This run uses the ASAP7 PDK with modified .lib files. The gates' delay, capacitance and power values were changed, so the results differ from those of the original ASAP7. The other PDK files (.lef, .gds, wire RC) are unchanged.

--- config.mk ---
export PLATFORM = asap7
export DESIGN_NAME = std_gray2bin_arb
export DESIGN_NICKNAME = d
export VERILOG_FILES = /design/src/rtl/std_gray2bin_arb.sv
export SDC_FILE = /design/constraint.sdc
export NUM_CORES = 1
export LEC_CHECK = 0
export BUFFER_PORTS_ARGS = -buffer_cell BUFx2_ASAP7_75t_R
export CORE_MARGIN = 1.5
export CORE_UTILIZATION = 51
export CORNER = TC
export CTS_BUF_LIST = BUFx16f_ASAP7_75t_R
export DETAILED_ROUTE_END_ITERATION = 10
export GPL_TIMING_DRIVEN = 0
export PLACE_DENSITY = 0.84
export SYNTH_ARGS = -nofsm -noshare
export SYNTH_HDL_FRONTEND = slang
export SYNTH_SLANG_ARGS = --single-unit
export TC_NLDM_LIB_FILES = /design/modified/asap7sc7p5t_AO_RVT_TT_nldm_211120.lib /design/modified/asap7sc7p5t_INVBUF_RVT_TT_nldm_220122.lib /design/modified/asap7sc7p5t_OA_RVT_TT_nldm_211120.lib /design/modified/asap7sc7p5t_SIMPLE_RVT_TT_nldm_211120.lib /design/modified/asap7sc7p5t_SEQ_RVT_TT_nldm_220123.lib
--- constraint.sdc ---
# times in ps, capacitances in fF
create_clock -name clk -period 980 [get_ports clk]
set_input_delay 49 -clock clk [delete_from_list [all_inputs] [get_ports clk]]
set_output_delay 49 -clock clk [all_outputs]
set_load 2 [all_outputs]
--- src/rtl/std_gray2bin_arb.sv ---
// Round-robin arbiter feeding one shared Gray-to-binary converter.
// The winning word is converted and registered with its requester ID.
module std_gray2bin_arb #(
    parameter int DW = 32,
    parameter int NREQ = 4,
    localparam int IDW = ($clog2(NREQ) > 0) ? $clog2(NREQ) : 1
) (
    input  logic                 clk,
    input  logic                 rst,
    input  logic [NREQ-1:0]      req_valid,
    input  logic [NREQ*DW-1:0]   req_gray,
    output logic [NREQ-1:0]      req_ready,
    output logic                 out_valid,
    output logic [DW-1:0]        out_bin,
    output logic [IDW-1:0]       out_id,
    input  logic                 out_ready
);

    typedef enum logic [0:0] {
        ST_EMPTY = 1'b0,
        ST_FULL  = 1'b1
    } state_t;

    state_t          state_r;
    state_t          state_nxt_s;
    logic [IDW-1:0]  rr_ptr_r;
    logic            found_s;
    logic [IDW-1:0]  grant_idx_s;
    logic [DW-1:0]   grant_word_s;
    logic            can_accept_s;
    logic            grant_s;
    logic            out_valid_r;
    logic [DW-1:0]   out_bin_r;
    logic [IDW-1:0]  out_id_r;

    // Each binary bit is the XOR of all Gray bits at or above it; MSB passes through.
    function automatic logic [DW-1:0] gray2bin(input logic [DW-1:0] g);
        logic [DW-1:0] b;
        b[DW-1] = g[DW-1];
        for (int k = DW - 2; k >= 0; k--) begin
            b[k] = b[k+1] ^ g[k];
        end
        return b;
    endfunction

    // Priority search starting at the round-robin pointer, wrapping to 0.
    always_comb begin
        found_s      = 1'b0;
        grant_idx_s  = '0;
        grant_word_s = '0;
        for (int k = 0; k < NREQ; k++) begin
            int idx;
            idx = int'(rr_ptr_r) + k;
            if (idx >= NREQ) begin
                idx = idx - NREQ;
            end else begin
                idx = idx;
            end
            if (!found_s && req_valid[idx]) begin
                found_s      = 1'b1;
                grant_idx_s  = IDW'(idx);
                grant_word_s = req_gray[idx*DW +: DW];
            end else begin
                found_s      = found_s;
            end
        end
    end

    // Handshake: the result slot is free when empty or being drained this cycle.
    always_comb begin
        can_accept_s = !rst && ((state_r == ST_EMPTY) || out_ready);
        grant_s      = found_s && can_accept_s;
        req_ready    = '0;
        if (grant_s) begin
            req_ready[grant_idx_s] = 1'b1;
        end else begin
            req_ready = '0;
        end
    end

    // Result-slot FSM next state.
    always_comb begin
        state_nxt_s = state_r;
        case (state_r)
            ST_EMPTY: begin
                if (grant_s) begin
                    state_nxt_s = ST_FULL;
                end else begin
                    state_nxt_s = ST_EMPTY;
                end
            end
            ST_FULL: begin
                if (out_ready && !grant_s) begin
                    state_nxt_s = ST_EMPTY;
                end else begin
                    state_nxt_s = ST_FULL;
                end
            end
            default: state_nxt_s = ST_EMPTY;
        endcase
    end

    // State, pointer and result registers; the result only changes on a grant.
    always_ff @(posedge clk) begin
        if (rst) begin
            state_r     <= ST_EMPTY;
            rr_ptr_r    <= '0;
            out_valid_r <= 1'b0;
            out_bin_r   <= '0;
            out_id_r    <= '0;
        end else begin
            state_r     <= state_nxt_s;
            out_valid_r <= (state_nxt_s == ST_FULL);
            if (grant_s) begin
                out_bin_r <= gray2bin(grant_word_s);
                out_id_r  <= grant_idx_s;
                if (int'(grant_idx_s) == NREQ - 1) begin
                    rr_ptr_r <= '0;
                end else begin
                    rr_ptr_r <= IDW'(int'(grant_idx_s) + 1);
                end
            end else begin
                out_bin_r <= out_bin_r;
                out_id_r  <= out_id_r;
                rr_ptr_r  <= rr_ptr_r;
            end
        end
    end

    assign out_valid = out_valid_r;
    assign out_bin   = out_bin_r;
    assign out_id    = out_id_r;

endmodule

--- asap7_excerpts/config.mk ---
# Excerpt of asap7/config.mk
# A value set with ?= is a default, which the design's own settings replace.
export DONT_USE_CELLS          = *x1p*_ASAP7* *xp*_ASAP7*
export DONT_USE_CELLS          += SDF* ICG*
export IO_PLACER_H             ?= M4
export IO_PLACER_V             ?= M5
export MIN_ROUTING_LAYER       ?= M2
export MIN_CLK_ROUTING_LAYER   ?= M4
export MAX_ROUTING_LAYER       ?= M7
--- asap7_excerpts/tech.lef ---
# Excerpt of asap7/lef/asap7_tech_1x_201209.lef
LAYER M1
  TYPE ROUTING ;
  DIRECTION VERTICAL ;
  PITCH 0.036 ;
  WIDTH 0.018 ;
END M1
LAYER M2
  TYPE ROUTING ;
  DIRECTION HORIZONTAL ;
  WIDTH 0.018 ;
  PITCH 0.045 0.036 ;
END M2
LAYER M3
  TYPE ROUTING ;
  DIRECTION VERTICAL ;
  PITCH 0.036 ;
  WIDTH 0.018 ;
END M3
LAYER M4
  TYPE ROUTING ;
  DIRECTION HORIZONTAL ;
  PITCH 0.048 ;
  WIDTH 0.024 ;
END M4
LAYER M5
  TYPE ROUTING ;
  DIRECTION VERTICAL ;
  PITCH 0.048 ;
  WIDTH 0.024 ;
END M5
LAYER M6
  TYPE ROUTING ;
  DIRECTION HORIZONTAL ;
  PITCH 0.064 ;
  WIDTH 0.032 ;
END M6
LAYER M7
  TYPE ROUTING ;
  DIRECTION VERTICAL ;
  PITCH 0.064 ;
  WIDTH 0.032 ;
  TYPE ROUTING ;
  DIRECTION VERTICAL ;
END M7
# Excerpt of asap7/lef/asap7sc7p5t_28_R_1x_220121a.lef
SITE asap7sc7p5t
  CLASS CORE ;
  SIZE 0.054 BY 0.270 ;
END asap7sc7p5t
--- asap7_excerpts/setRC.tcl ---
# Excerpt of asap7/setRC.tcl
# kohm/um and fF/um, for estimates until the routed wires are extracted.
set_layer_rc -layer M2 -resistance 4.62311E-02 -capacitance 1.84542E-01
set_layer_rc -layer M3 -resistance 3.63251E-02 -capacitance 1.53955E-01
set_layer_rc -layer M4 -resistance 2.03083E-02 -capacitance 1.89434E-01
set_layer_rc -layer M5 -resistance 1.93005E-02 -capacitance 1.71593E-01
set_layer_rc -layer M6 -resistance 1.18619E-02 -capacitance 1.76146E-01
set_layer_rc -layer M7 -resistance 1.25311E-02 -capacitance 1.47030E-01
set_wire_rc -signal -resistance 3.23151E-02 -capacitance 1.73323E-01
set_wire_rc -clock -resistance 5.13971E-02 -capacitance 1.44549E-01
--- asap7_excerpts/modified/cells.lib ---
/* Modified .lib (not the original ASAP7 values) */
/* Excerpt of the modified library that the flow read. It holds, for a selection of cell families,
   the type with the most instances after synthesis of run 1. Some cells of the worst setup path
   after synthesis of run 1 are included. Some of that path's arcs have their delay table, with only
   the index points near the path's slews and loads. Where several tables fit an arc's edges, the
   slowest sets its delay; tables that set no delay on this path are left out. Further tables are
   examples, with their first few index points only. Units and nominal conditions, the same in each
   file, are given once. Other cells, attributes and tables are omitted. */
/* /design/modified/asap7sc7p5t_AO_RVT_TT_nldm_211120.lib (modified) */
library (asap7sc7p5t_AO_RVT_TT_nldm_211120) {
  delay_model : table_lookup;
  capacitive_load_unit (1,ff);
  leakage_power_unit : "1pW";
  time_unit : "1ps";
  voltage_unit : "1V";
  input_threshold_pct_fall : 50;
  input_threshold_pct_rise : 50;
  nom_voltage : 0.7;
  output_threshold_pct_fall : 50;
  output_threshold_pct_rise : 50;
  slew_lower_threshold_pct_fall : 10;
  slew_lower_threshold_pct_rise : 10;
  slew_upper_threshold_pct_fall : 90;
  slew_upper_threshold_pct_rise : 90;
  lu_table_template (delay_template_7x7_x1) {
    variable_1 : input_net_transition;
    variable_2 : total_output_net_capacitance;
  }
  power_lut_template (power_template_7x7_x1) {
    variable_1 : input_transition_time;
    variable_2 : total_output_net_capacitance;
  }
  cell (AO21x1_ASAP7_75t_R) {
    area : 0.08748;
    leakage_power () {
      value : 156.52;
    }
    pin (Y) {
      direction : output;
      function : "(A1 * A2) + (B)";
      timing () {
        related_pin : "A1";
        timing_sense : positive_unate;
        timing_type : combinational;
        cell_rise (delay_template_7x7_x1) {
          index_1 ("5, 10, 20");
          index_2 ("0.72, 1.44");
          values ( \
            "12.4531, 14.8973", \
            "13.2806, 15.7236", \
            "14.8005, 17.2461" \
          );
        }
      }
      internal_power () {
        related_pin : "B";
        when : "(!A1 * !A2)";
        rise_power (power_template_7x7_x1) {
          index_1 ("5, 10");
          index_2 ("0.72, 1.44");
          values ( \
            "0.14049, 0.146125", \
            "0.134708, 0.140024" \
          );
        }
      }
    }
    pin (A1) {
      direction : input;
      capacitance : 0.700592;
    }
    pin (A2) {
      direction : input;
      capacitance : 0.718225;
    }
    pin (B) {
      direction : input;
      capacitance : 0.719129;
    }
  }
}
/* /design/modified/asap7sc7p5t_INVBUF_RVT_TT_nldm_220122.lib (modified) */
library (asap7sc7p5t_INVBUF_RVT_TT_nldm_211120) {
  lu_table_template (delay_template_7x7_x1) {
    variable_1 : input_net_transition;
    variable_2 : total_output_net_capacitance;
  }
  cell (BUFx2_ASAP7_75t_R) {
    area : 0.0729;
    leakage_power () {
      value : 103.684;
    }
    pin (Y) {
      direction : output;
      function : "A";
    }
    pin (A) {
      direction : input;
      capacitance : 0.806761;
    }
  }
  cell (BUFx3_ASAP7_75t_R) {
    area : 0.08748;
    pin (Y) {
      direction : output;
      function : "A";
      timing () {
        related_pin : "A";
        timing_sense : positive_unate;
        timing_type : combinational;
        cell_fall (delay_template_7x7_x1) {
          index_1 ("10, 20");
          index_2 ("5.76, 11.52");
          values ( \
            "21.1615, 26.9667", \
            "24.3363, 29.9942" \
          );
        }
      }
    }
    pin (A) {
      direction : input;
      capacitance : 0.950681;
    }
  }
  cell (INVx1_ASAP7_75t_R) {
    area : 0.04374;
    leakage_power () {
      value : 32.7416;
    }
    pin (Y) {
      direction : output;
      function : "!A";
      timing () {
        related_pin : "A";
        timing_sense : negative_unate;
        timing_type : combinational;
        cell_rise (delay_template_7x7_x1) {
          index_1 ("5, 10, 20");
          index_2 ("0.72, 1.44");
          values ( \
            "4.00615, 5.70792", \
            "5.04563, 6.73722", \
            "6.72406, 8.85579" \
          );
        }
      }
    }
    pin (A) {
      direction : input;
      capacitance : 0.886497;
    }
  }
}
/* /design/modified/asap7sc7p5t_OA_RVT_TT_nldm_211120.lib (modified) */
library (asap7sc7p5t_OA_RVT_TT_nldm_211120) {
  lu_table_template (delay_template_7x7_x1) {
    variable_1 : input_net_transition;
    variable_2 : total_output_net_capacitance;
  }
  cell (OA211x2_ASAP7_75t_R) {
    area : 0.11664;
    leakage_power () {
      value : 179.044;
    }
    pin (Y) {
      direction : output;
      function : "(A1 * B * C) + (A2 * B * C)";
    }
    pin (A1) {
      direction : input;
      capacitance : 0.702852;
    }
    pin (A2) {
      direction : input;
      capacitance : 0.744348;
    }
    pin (B) {
      direction : input;
      capacitance : 0.567089;
    }
    pin (C) {
      direction : input;
      capacitance : 0.582414;
    }
  }
  cell (OAI21x1_ASAP7_75t_R) {
    area : 0.11664;
    pin (Y) {
      direction : output;
      function : "(!A1 * !A2) + (!B)";
      timing () {
        related_pin : "A2";
        timing_sense : negative_unate;
        timing_type : combinational;
        cell_rise (delay_template_7x7_x1) {
          index_1 ("5, 10");
          index_2 ("0.72, 1.44, 2.88");
          values ( \
            "8.16244, 10.403, 14.8493", \
            "9.23581, 11.4826, 15.9447" \
          );
        }
      }
    }
    pin (A1) {
      direction : input;
      capacitance : 1.60186;
    }
    pin (A2) {
      direction : input;
      capacitance : 1.3716;
    }
    pin (B) {
      direction : input;
      capacitance : 1.80099;
    }
  }
}
/* /design/modified/asap7sc7p5t_SIMPLE_RVT_TT_nldm_211120.lib (modified) */
library (asap7sc7p5t_SIMPLE_RVT_TT_nldm_211120) {
  lu_table_template (delay_template_7x7_x1) {
    variable_1 : input_net_transition;
    variable_2 : total_output_net_capacitance;
  }
  power_lut_template (power_template_7x7_x1) {
    variable_1 : input_transition_time;
    variable_2 : total_output_net_capacitance;
  }
  cell (AND2x2_ASAP7_75t_R) {
    area : 0.08748;
    leakage_power () {
      value : 124.322;
    }
    pin (Y) {
      direction : output;
      function : "(A * B)";
      internal_power () {
        related_pin : "B";
        rise_power (power_template_7x7_x1) {
          index_1 ("5, 10, 20");
          index_2 ("1.44, 2.88, 5.76");
          values ( \
            "0.218871, 0.22878, 0.238926", \
            "0.214644, 0.224444, 0.234822", \
            "0.207029, 0.212716, 0.221767" \
          );
        }
      }
    }
    pin (A) {
      direction : input;
      capacitance : 0.541325;
    }
    pin (B) {
      direction : input;
      capacitance : 0.589481;
    }
  }
  cell (AND3x1_ASAP7_75t_R) {
    area : 0.08748;
    pin (Y) {
      direction : output;
      function : "(A * B * C)";
      timing () {
        related_pin : "B";
        timing_sense : positive_unate;
        timing_type : combinational;
        cell_rise (delay_template_7x7_x1) {
          index_1 ("5, 10, 20");
          index_2 ("2.88, 5.76, 11.52");
          values ( \
            "35.1638, 47.6809, 71.915", \
            "36.3493, 48.8856, 73.1219", \
            "38.7145, 51.238, 75.4836" \
          );
        }
      }
    }
    pin (A) {
      direction : input;
      capacitance : 0.660526;
    }
    pin (B) {
      direction : input;
      capacitance : 0.619377;
    }
    pin (C) {
      direction : input;
      capacitance : 0.618565;
    }
  }
  cell (NAND2x1_ASAP7_75t_R) {
    area : 0.08748;
    leakage_power () {
      value : 68.4266;
    }
    pin (Y) {
      direction : output;
      function : "(!A) + (!B)";
      timing () {
        related_pin : "A";
        timing_sense : negative_unate;
        timing_type : combinational;
        cell_rise (delay_template_7x7_x1) {
          index_1 ("5, 10");
          index_2 ("0.72, 1.44, 2.88");
          values ( \
            "10.1696, 13.0745, 18.7403", \
            "11.8506, 14.8509, 20.4979" \
          );
        }
      }
    }
    pin (A) {
      direction : input;
      capacitance : 1.29714;
    }
    pin (B) {
      direction : input;
      capacitance : 1.29733;
    }
  }
  cell (NOR2x1_ASAP7_75t_R) {
    area : 0.08748;
    leakage_power () {
      value : 111.605;
    }
    pin (Y) {
      direction : output;
      function : "(!A * !B)";
      timing () {
        related_pin : "B";
        timing_sense : negative_unate;
        timing_type : combinational;
        cell_fall (delay_template_7x7_x1) {
          index_1 ("10, 20, 40, 80");
          index_2 ("0.72, 1.44, 2.88");
          values ( \
            "6.70506, 8.54086, 12.1692", \
            "8.64475, 10.9772, 14.7016", \
            "11.3059, 14.4851, 19.3912", \
            "14.9394, 19.2108, 25.9773" \
          );
        }
      }
    }
    pin (A) {
      direction : input;
      capacitance : 1.28174;
    }
    pin (B) {
      direction : input;
      capacitance : 1.30199;
    }
  }
  cell (OR3x1_ASAP7_75t_R) {
    area : 0.08748;
    leakage_power () {
      value : 68.1627;
    }
    pin (Y) {
      direction : output;
      function : "(A) + (B) + (C)";
      timing () {
        related_pin : "B";
        timing_sense : positive_unate;
        timing_type : combinational;
        cell_fall (delay_template_7x7_x1) {
          index_1 ("5, 10, 20");
          index_2 ("0.72, 1.44");
          values ( \
            "27.9788, 31.6498", \
            "29.142, 32.7993", \
            "31.5854, 35.2443" \
          );
        }
      }
    }
    pin (A) {
      direction : input;
      capacitance : 0.792622;
    }
    pin (B) {
      direction : input;
      capacitance : 0.741103;
    }
    pin (C) {
      direction : input;
      capacitance : 0.741486;
    }
  }
  cell (XNOR2x1_ASAP7_75t_R) {
    area : 0.17496;
    pin (Y) {
      direction : output;
      function : "(A * B) + (!A * !B)";
      timing () {
        related_pin : "B";
        timing_sense : positive_unate;
        timing_type : combinational;
        when : "A";
        cell_rise (delay_template_7x7_x1) {
          index_1 ("5, 10");
          index_2 ("0.72, 1.44");
          values ( \
            "10.8448, 12.0095", \
            "11.4862, 12.6498" \
          );
        }
      }
    }
    pin (A) {
      direction : input;
      capacitance : 2.23375;
    }
    pin (B) {
      direction : input;
      capacitance : 2.22903;
    }
  }
  cell (XNOR2x2_ASAP7_75t_R) {
    area : 0.16038;
    leakage_power () {
      value : 272.018;
    }
    pin (Y) {
      direction : output;
      function : "(A * B) + (!A * !B)";
    }
    pin (A) {
      direction : input;
      capacitance : 1.4298;
    }
    pin (B) {
      direction : input;
      capacitance : 1.38231;
    }
  }
}
/* /design/modified/asap7sc7p5t_SEQ_RVT_TT_nldm_220123.lib (modified) */
library (asap7sc7p5t_SEQ_RVT_TT_nldm_220123) {
  lu_table_template (delay_template_7x7) {
    variable_1 : input_net_transition;
    variable_2 : total_output_net_capacitance;
  }
  power_lut_template (passive_power_template_7x1) {
    variable_1 : input_transition_time;
  }
  cell (DFFHQNx1_ASAP7_75t_R) {
    area : 0.2916;
    leakage_power () {
      value : 147.032;
    }
    pin (QN) {
      direction : output;
      function : "IQN";
      timing () {
        related_pin : "CLK";
        timing_sense : non_unate;
        timing_type : rising_edge;
        cell_rise (delay_template_7x7) {
          index_1 ("5, 10, 20");
          index_2 ("0.72, 1.44");
          values ( \
            "25.7871, 28.4672", \
            "26.7362, 29.4193", \
            "28.5283, 31.2122" \
          );
        }
      }
    }
    pin (CLK) {
      direction : input;
      capacitance : 0.602915;
      internal_power () {
        when : "(!D * !QN)";
        fall_power (passive_power_template_7x1) {
          index_1 ("5, 10");
          values ( \
            "0.654174, 0.650262" \
          );
        }
      }
    }
    pin (D) {
      direction : input;
      capacitance : 0.709704;
    }
    ff (IQN,IQNN) {
      clocked_on : "CLK";
      next_state : "!D";
    }
  }
}
Results with the modified .lib:
Use of the excerpt's cells after synthesis of run 1:

Cells by type
* AO21x1: count 199, area of all instances 17.409 um2
* AND2x2: count 194, area of all instances 16.971 um2
* INVx1: count 96, area of all instances 4.199 um2
* OA211x2: count 73, area of all instances 8.515 um2
* BUFx2: count 71, area of all instances 5.176 um2
* OR3x1: count 49, area of all instances 4.287 um2
* DFFHQNx1: count 37, area of all instances 10.789 um2
* NAND2x1: count 35, area of all instances 3.062 um2
* XNOR2x2: count 31, area of all instances 4.972 um2
* OAI21x1: count 25, area of all instances 2.916 um2
* XNOR2x1: count 11, area of all instances 1.925 um2
* BUFx3: count 11, area of all instances 0.962 um2
* NOR2x1: count 5, area of all instances 0.437 um2
* AND3x1: count 3, area of all instances 0.262 um2
* other types (18): count 109, area of all instances 14.347 um2
* all cells: count 949, area of all instances 96.228 um2

Slew, load and delay along the worst setup path after synthesis of run 1:

Ideal clock, no wire load.

* path kind: input port to flip-flop
* input arrival: 49.0 ps

Arcs
* BUFx3: arc A->Y, transitions rise->rise, input transition 0.0 ps, output load 7.55 fF, cell delay 19.7 ps
* OR3x1: arc B->Y, transitions rise->rise, input transition 22.7 ps, output load 0.62 fF, cell delay 19.1 ps
* AND3x1: arc B->Y, transitions rise->rise, input transition 9.6 ps, output load 2.99 fF, cell delay 36.7 ps
* NOR2x1: arc B->Y, transitions rise->fall, input transition 34.1 ps, output load 2.33 fF, cell delay 16.3 ps
* BUFx3: arc A->Y, transitions fall->fall, input transition 19.2 ps, output load 6.12 fF, cell delay 24.4 ps
* BUFx2: arc A->Y, transitions fall->fall, input transition 16.0 ps, output load 5.84 fF, cell delay 26.7 ps
* OA211x2: arc C->Y, transitions fall->fall, input transition 20.8 ps, output load 0.74 fF, cell delay 32.0 ps
* OR3x1: arc B->Y, transitions fall->fall, input transition 10.4 ps, output load 1.42 fF, cell delay 32.8 ps
* XOR2x2: arc B->Y, transitions fall->rise, input transition 17.0 ps, output load 1.38 fF, cell delay 20.5 ps
* XNOR2x2: arc B->Y, transitions rise->fall, input transition 7.0 ps, output load 2.58 fF, cell delay 21.1 ps
* XOR2x2: arc A->Y, transitions fall->rise, input transition 8.9 ps, output load 2.21 fF, cell delay 19.9 ps
* XNOR2x1: arc B->Y, transitions rise->rise, input transition 8.9 ps, output load 1.38 fF, cell delay 12.4 ps
* XNOR2x2: arc B->Y, transitions rise->fall, input transition 11.1 ps, output load 3.08 fF, cell delay 22.4 ps
* XNOR2x1: arc A->Y, transitions fall->fall, input transition 9.8 ps, output load 1.37 fF, cell delay 12.0 ps
* OAI21x1: arc A2->Y, transitions fall->rise, input transition 9.2 ps, output load 0.71 fF, cell delay 9.0 ps

* arrival: 373.9 ps
* data required time: 968.5 ps
* path slack: 594.6 ps

Results with the modified .lib:
==> results of run 1 <==
## layer usage
layer	share of wire [%]	wire, um
M7	0	0
M6	0	0
M5	5.1	138
M4	14	386
M3	46	1240
M2	35	942
## path summary, 6_finish.rpt
path                                      to   startpoint  slack [ps]  depth (start not counted)
worst min-delay path               out_id[0]    out_id[0]          33                          1
worst max register to register    out_bin[0]  rr_ptr_r[1]         573                         16
worst min register to register     out_id[0]    out_id[0]          33                          1
worst max-delay path            req_ready[2]  rr_ptr_r[0]         521                         10
## worst register-to-register path, delay by kind of cell, from the launching register on
family          cells  stage delay (ps)
compound gates      2               47
xor+xnor            6              111
buf+inv             4               98
flops               1               30
simple gates        4              112
## metrics by stage
stage	util, %	setup slack [ps]
after floorplan	-	595
after global placement	60.3	542
after detailed placement	60.3	542
after CTS	61.2	528
after global routing	61.2	512
final	61.2	521
## cells by family (layout without fill, tap and decap cells)
kind of cell	Yosys count	after routing	synth area share [%]
flops	37	37	11.2
compound gates	372	372	39.9
buf+inv	183	362	11.4
simple gates	294	294	26.8
xor+xnor	63	63	10.7
## cell type report
class | instances | area, sq um | area share (%)
multi-input cells | 729 | 74.5 | 65.7
repair buffers | 171 | 12.5 | 11.0
well taps | 100 | 2.92 | 2.57
inverters | 97 | 4.27 | 3.77
flip-flops and latches | 37 | 10.8 | 9.52
plain buffers | 86 | 6.66 | 5.88
clock buffers | 5 | 1.60 | 1.41
clock inverters | 3 | 0.160 | 0.141
## layout by cell type (no fill, tap or decap), drive strengths merged, types with 5 or more instances in the layout
master	synthesis	routed
AND2	194	194
AO21	202	202
AO22	30	30
AO221	14	14
AOI21	8	8
BUF	86	262
DFFHQN	37	37
INV	97	100
NAND2	35	35
NOR2	5	5
OA21	13	13
OA211	73	73
OAI21	25	25
OR3	50	50
XNOR2	42	42
XOR2	21	21
## registers in the layout (all words and copies together), names as in the netlist
name and count:
out_bin 32, rr_ptr_r 2, out_id 2, out_valid 1
==> results.cfg, run 1 <==
[run_status]
status = finished, final reports clean

[clocking]
postCtsSetupRepairBufs = 0
cts.clk_slew.worst_paths_ps = 10
insertion_delay_ps = 39
cts.path.max_buffers = 2
cts_made_buffers = 5
cts_tree = done
clock-root-buffer = BUFx16f
cts_sinks = 37
cts.repair.resized = 0
hold_buffers = 0
cts.htree.levels = 2

[synthesis]
yosysMostFrequentCell = AO21x1
synth.area.top_cells = AO21x1, AND2x2, DFFHQNx1
yosys_warnings = 1
syn_inst = 949
synth_area_per_cell_sq_um = 0.101
yosysTopAreaCell = AO21x1
ys_ff_latch = 37
synth_top_flop_cell = DFFHQNx1
netlist-cell-type-count = 32
async_reset_ff_share_pct = 0
synth_nets = 1084
seq_area_frac_synth_pct = 11.2
synthTopCellsByCount = AO21x1, AND2x2, INVx1, OA211x2, BUFx2
yosysTopAreaCellShare_pct = 18.1
syn-cell-area_sq_um = 96.2

[global_route]
grt.overflow.total = 0
grt_max_degree = 12
grt_pass1_vias = 8318
use_m4_pct = 3.86
use_m2_pct = 25.1
grt_util_m3_pct = 22.0
globalRoute.busiestLayer = M2
grt_pass1_wl_um = 4150
grt_usage_pct = 11.2

[die]
die_w_um = 16.7
num_rows = 50
initial_core_util_pct = 52.0
io_pins = 174
die_y_um = 16.7
core_sq_um = 185
dieArea_sq_um = 280

[sta]
max_freq_mhz = 2180
relSlewSlack_pct = 76.9
rsz0062_at_grt = false
worst_pin_slew_ps = 74.0
finClkSkew_ps = 3.12
finalMaxSlewViolations = 0
fin_crit_ps = 459
setup_viol = 0
holdWs_ps = 32.5
setup-tns-final_ps = 0
post-route-period-util_pct = 46.8
hold_viol = 0

[layout]
antenna_cells = 0
fin_cells = 1228
final_area_sq_um = 113
area_delta_synth_final_pct = 17.8
layout.nets = 1262
nFillCells = 1117
drive_gt1_share_pct = 53.7

[placed_design]
routabilityCongestion = 0.569
dpl_cell_area_sq_um = 112
port_buffers = 171
placed_cells = 1220
dp_hpwl_um = 2200

[route]
ant_nets = 0
drt-initial-drc-count = 222
via_per_inst = 7.37
drc = 0
routedWlPerCell_um = 2.20
drtPass1Iterations = 4
vias = 9056
drt-total-wl_um = 2710

[setup_path]
cp_data_required_time_ps = 931
max_stage_delay_ps = 47
path_cells = BUFx2, BUFx2, BUFx2, BUFx2, BUFx2, AOI221x1, OR2x2, INVx1, AND2x2, BUFx2
critPathBufInv = 7
cp_max_fo = 10
cp-end-kind = output pin
slowest_stage = DFFHQNx1
path_class = flop to output pin
crit_path_frequent_cell = BUFx2
crit_family = buffers and inverters
cp-start-kind = flop
crit_arrival_ps = 410

[flow_run]
cap_violations = 0

[hold_path]
hold_class = flop to flop
Power of run 1 is not shown: default switching activity piles up to over one toggle a cycle in this logic, so the estimate is an artifact.
==> inputs of run 2 (changes only) <==
--- a/config.mk
+++ b/config.mk
@@ -12,7 +12,7 @@
 export CTS_BUF_LIST = BUFx16f_ASAP7_75t_R
 export DETAILED_ROUTE_END_ITERATION = 10
 export GPL_TIMING_DRIVEN = 0
-export PLACE_DENSITY = 0.84
+export PLACE_DENSITY = 0.87
 export SYNTH_ARGS = -nofsm -noshare
 export SYNTH_HDL_FRONTEND = slang
 export SYNTH_SLANG_ARGS = --single-unit
==> constraint.sdc (replaced) <==
# times in ps, capacitances in fF
create_clock -name clk -period 410 [get_ports clk]
set_input_delay 20.5 -clock clk [delete_from_list [all_inputs] [get_ports clk]]
set_output_delay 20.5 -clock clk [all_outputs]
set_load 2 [all_outputs]
Results with the modified .lib:
==> run 2 against run 1 <==
Effect of this change:
- cell area is 0.17% higher
- wire length grew 0.59%
- global-route usage fell by 0.096 points
- register-to-register slack got worse by 570 ps
- critical endpoint is now out_bin[0]
==> results.cfg, run 2 (synthesis results as in run 1) <==
[run_status]
status = finished, final reports clean

[global_route]
grt_max_degree = 12
globalRoute.busiestLayer = M2
grt_usage_pct = 11.1
use_m2_pct = 25.1
grt.overflow.total = 0
grt_pass1_wl_um = 4120
grt_pass1_vias = 8246
use_m4_pct = 3.38
grt_util_m3_pct = 21.9

[sta]
setup-tns-final_ps = 0
rsz0062_at_grt = true
fin_crit_ps = 404
worst_pin_slew_ps = 74.6
post-route-period-util_pct = 98.4
setup_viol = 0
relSlewSlack_pct = 76.7
finClkSkew_ps = 2.73
max_freq_mhz = 2480
finalMaxSlewViolations = 0
setup_ws_ps = 6.42
hold_viol = 0

[layout]
antenna_cells = 0
final_area_sq_um = 114
regArea_sq_um = 10.8
layout_common_cells = BUFx2, AO21x1, AND2x2
layout.nets = 1263
layout_commonest_cell = BUFx2
area_delta_synth_final_pct = 18.0
largest_reg_flops = 32
multiInputGateArea_sq_um = 74.5
drive_gt1_share_pct = 53.9
nFillCells = 1053

[setup_path]
cp_max_fo = 10
cp-end-kind = flop
cp-start-kind = flop
crit_path_frequent_cell = XOR2x2
crit_arrival_ps = 432
cp_data_required_time_ps = 438
path_class = flop to flop
max_stage_delay_ps = 50
path_cells = BUFx6f, OR2x2, OR5x1, OA21x2, OAI21x1, BUFx6f, BUFx4f, AO221x1, XNOR2x2, XOR2x2, XOR2x2, XOR2x2, XNOR2x1, XNOR2x2, XNOR2x1, OAI21x1
slowest_stage = OR5x1
crit_family = XOR/XNOR gates
critPathBufInv = 3

[route]
via_per_inst = 7.50
ant_nets = 0
drt-initial-drc-count = 175
drtPass1Iterations = 4
drc = 0
drt-total-wl_um = 2720
vias = 9223
routedWlPerCell_um = 2.22

[die]
die_w_um = 16.7
io_pins = 174
initial_core_util_pct = 52.0
die_y_um = 16.7
num_rows = 50
dieArea_sq_um = 280
core_sq_um = 185

[placed_design]
dp_slack_ps = -1.53
routabilityCongestion = 0.565
dpl_cell_area_sq_um = 112
dp_hpwl_um = 2200
port_buffers = 171

[flow_run]
cap_violations = 0

[clocking]
clock-root-buffer = BUFx16f
cts.htree.levels = 2
cts_tree = done
hold_buffers = 0
cts.clk_slew.worst_paths_ps = 10
cts.path.max_buffers = 2
insertion_delay_ps = 38
cts_made_buffers = 5
cts_sinks = 37

[hold_path]
hold_class = input pin to flop
-- run 2: cell count changes in the layout (fill, tap and decap cells not counted) --
cell     previous run  this run
AO221x1            14        12
INVx2               2         1
BUFx3              11        18
INVx1              97        98
BUFx2             242       236
AO221x2             0         2
-- run 2: area by class of cell --
cell class                 count  share of cell area (%)
buffer                        86                    5.94
inverter                      97                    3.76
clock inverter                 3                   0.128
timing repair buffer         172                    11.1
multi-input combinational    729                    65.6
sequential                    37                    9.50
tap                          100                    2.57
clock buffer                   5                    1.41
-- run 2: per-stage QoR --
step,util (%),std cells,hold slack [ps]
finish,61.3,1229,17.3
floorplan,-,949,31.4
CTS,61.2,1228,15.6
detailed placement,60.3,1220,32.4
global placement,60.3,1220,32.1
global route,61.3,1229,15.5
-- run 2: worst paths after layout --
kind / cells after the start / startpoint / to / slack [ps]
max: 16 / rr_ptr_r[1] / out_bin[0] / 6
min reg2reg: 1 / out_id[0] / out_id[0] / 32
min: 3 / out_ready / out_valid / 17
max reg2reg: 16 / rr_ptr_r[1] / out_bin[0] / 6
-- run 2: layer usage --
metal | wire [um] | share of wire (%)
M3 | 1240 | 46
M7 | 0 | 0
M4 | 382 | 14
M6 | 2 | 0.073
M2 | 948 | 35
M5 | 149 | 5.5
-- run 2: tightest hold or removal path: stages --
cell and delay, ps:
BUFx2 14, NOR2x1 9, OA21x2 19
-- run 2: what timing repair did --
item,CTS,global route
resized for setup,2,6
pin swaps,1,1
setup buffers,0,1
setup endpoints to repair,1,9
Power of run 2 is left out for the same reason.
==> inputs of run 3 (changes only) <==
--- a/config.mk
+++ b/config.mk
@@ -6,6 +6,7 @@
 export NUM_CORES = 1
 export LEC_CHECK = 0
 export BUFFER_PORTS_ARGS = -buffer_cell BUFx2_ASAP7_75t_R
+export CORE_ASPECT_RATIO = 1.4
 export CORE_MARGIN = 1.5
 export CORE_UTILIZATION = 51
 export CORNER = TC
Results with the modified .lib:
==> run 3 against run 2 <==
Effect of this change:
- non-clock buffer count shrank 1
- critical endpoint unchanged
- utilization grew 0.59 points
- critical path type unchanged
- flip-flop and latch count is the same
- die area grew 0.42%
==> results.cfg, run 3 (synthesis results as in run 1) <==
[placed_design]
port_buffers = 171
dp_slack_ps = 2.03
placed_cells = 1238
dp_hpwl_um = 2220
routabilityCongestion = 0.575

[sta]
fin_crit_ps = 401
post-route-period-util_pct = 97.8
relSlewSlack_pct = 77.2
worst_pin_slew_ps = 72.9
setup_viol = 0
finClkSkew_ps = 2.46
rsz0062_at_grt = false
setup_ws_ps = 8.95
hold_viol = 0
max_freq_mhz = 2490
setup-tns-final_ps = 0
finalMaxSlewViolations = 0

[global_route]
grt_pass1_wl_um = 4080
grt_pass1_vias = 8459
grt_max_degree = 11
grt_usage_pct = 11.1
grt.overflow.total = 0

[layout]
layout.nets = 1262
nFillCells = 1111
area_delta_synth_final_pct = 18.5
fin_cells = 1246
layout_common_cells = BUFx2, AO21x1, AND2x2
layout_commonest_cell = BUFx2
drive_gt1_share_pct = 53.5
antenna_cells = 0
largest_reg_flops = 32

[setup_path]
cp-start-kind = flop
timing.rr.start = rr_ptr_r[1]
crit_arrival_ps = 430
startpoint = rr_ptr_r[1]
cp_max_fo = 10
cp_data_required_time_ps = 439
path_class = flop to flop
cp-end-kind = flop

[die]
die_w_um = 14.6
io_pins = 174
core_sq_um = 184
die_y_um = 19.3
num_rows = 59
initial_core_util_pct = 52.3
dieArea_sq_um = 281

[run_status]
status = finished, final reports clean

[clocking]
cts_sinks = 37
cts.clk_slew.worst_paths_ps = 10
cts_tree = done
insertion_delay_ps = 38
cts.htree.levels = 2
hold_buffers = 0
cts.path.max_buffers = 2
cts_made_buffers = 5
clock-root-buffer = BUFx16f

[hold_path]
min_from = out_ready
hold_class = input pin to flop

[route]
drt-total-wl_um = 2690
drc = 0
drtPass1Iterations = 4
routedWlPerCell_um = 2.16
ant_nets = 0
route.m3.wl_um = 1360
via_per_inst = 7.34
drt-initial-drc-count = 210
m4_length_um = 294
drt-m2-wl_um = 859
vias = 9141

[flow_run]
cap_violations = 0
## run 3: changes by cell type in the layout (fill, tap and decap cells not counted)
cell     before  now
INVx1        98   99
INVx2         1    0
BUFx6f        2    3
BUFx3        18   14
AO221x1      12   14
AO221x2       2    0
BUFx2       236  238
## run 3: final timing paths
path | to | slack, ps | depth (start not counted)
max | out_bin[0] | 9 | 16
min | out_valid | 17 | 3
max reg2reg | out_bin[0] | 9 | 16
min reg2reg | out_id[0] | 32 | 1
## run 3: critical path: stages, from the launching register on
cell and delay (ps):
DFFHQNx1 30, BUFx6f 21, OR2x2 29, OR5x1 50, OA21x2 19, OAI21x1 13, BUFx6f 26, BUFx4f 23
AO221x1 33, XNOR2x2 25, XOR2x2 21, XOR2x2 17, XOR2x2 20, XNOR2x1 12, XNOR2x2 23, XNOR2x1 12
OAI21x1 9
## run 3: final cells by class
cell class	count	area, sq um	area share (%)
Multi-Input combinational cell	729	74.5	65.4
Timing Repair Buffer	171	12.5	10.9
Inverter	97	4.27	3.75
Tap cell	118	3.44	3.02
Buffer	86	6.78	5.95
Sequential cell	37	10.8	9.47
Clock inverter	3	0.131	0.115
Clock buffer	5	1.60	1.41
## run 3: stage by stage
step,hold slack [ps],utilization (%),instance area (sq um)
CTS,15.1,61.9,114
global placement,32.2,60.9,112
global route,16.1,61.9,114
detailed placement,32.4,60.9,112
finish,16.7,61.9,114
floorplan,31.4,-,96.2
## run 3: repair_timing
action	in CTS	in global routing
endpoints found under the setup margin	1	3
pin swaps	0	1
cloned	0	0
setup buffers	0	0
resized for setup	1	4
## run 3: layer usage
metal / vias to the layer above / part of all wire, % / GRT usage [%]
M1: 3583 / - / -
M2: 4747 / 32 / 22.0
M3: 687 / 50 / 24.9
M4: 124 / 11 / 2.39
M5: 0 / 6.7 / 4.43
M6: 0 / 0 / 0
M7: - / 0 / 0
Power of run 3 is left out for the same reason.
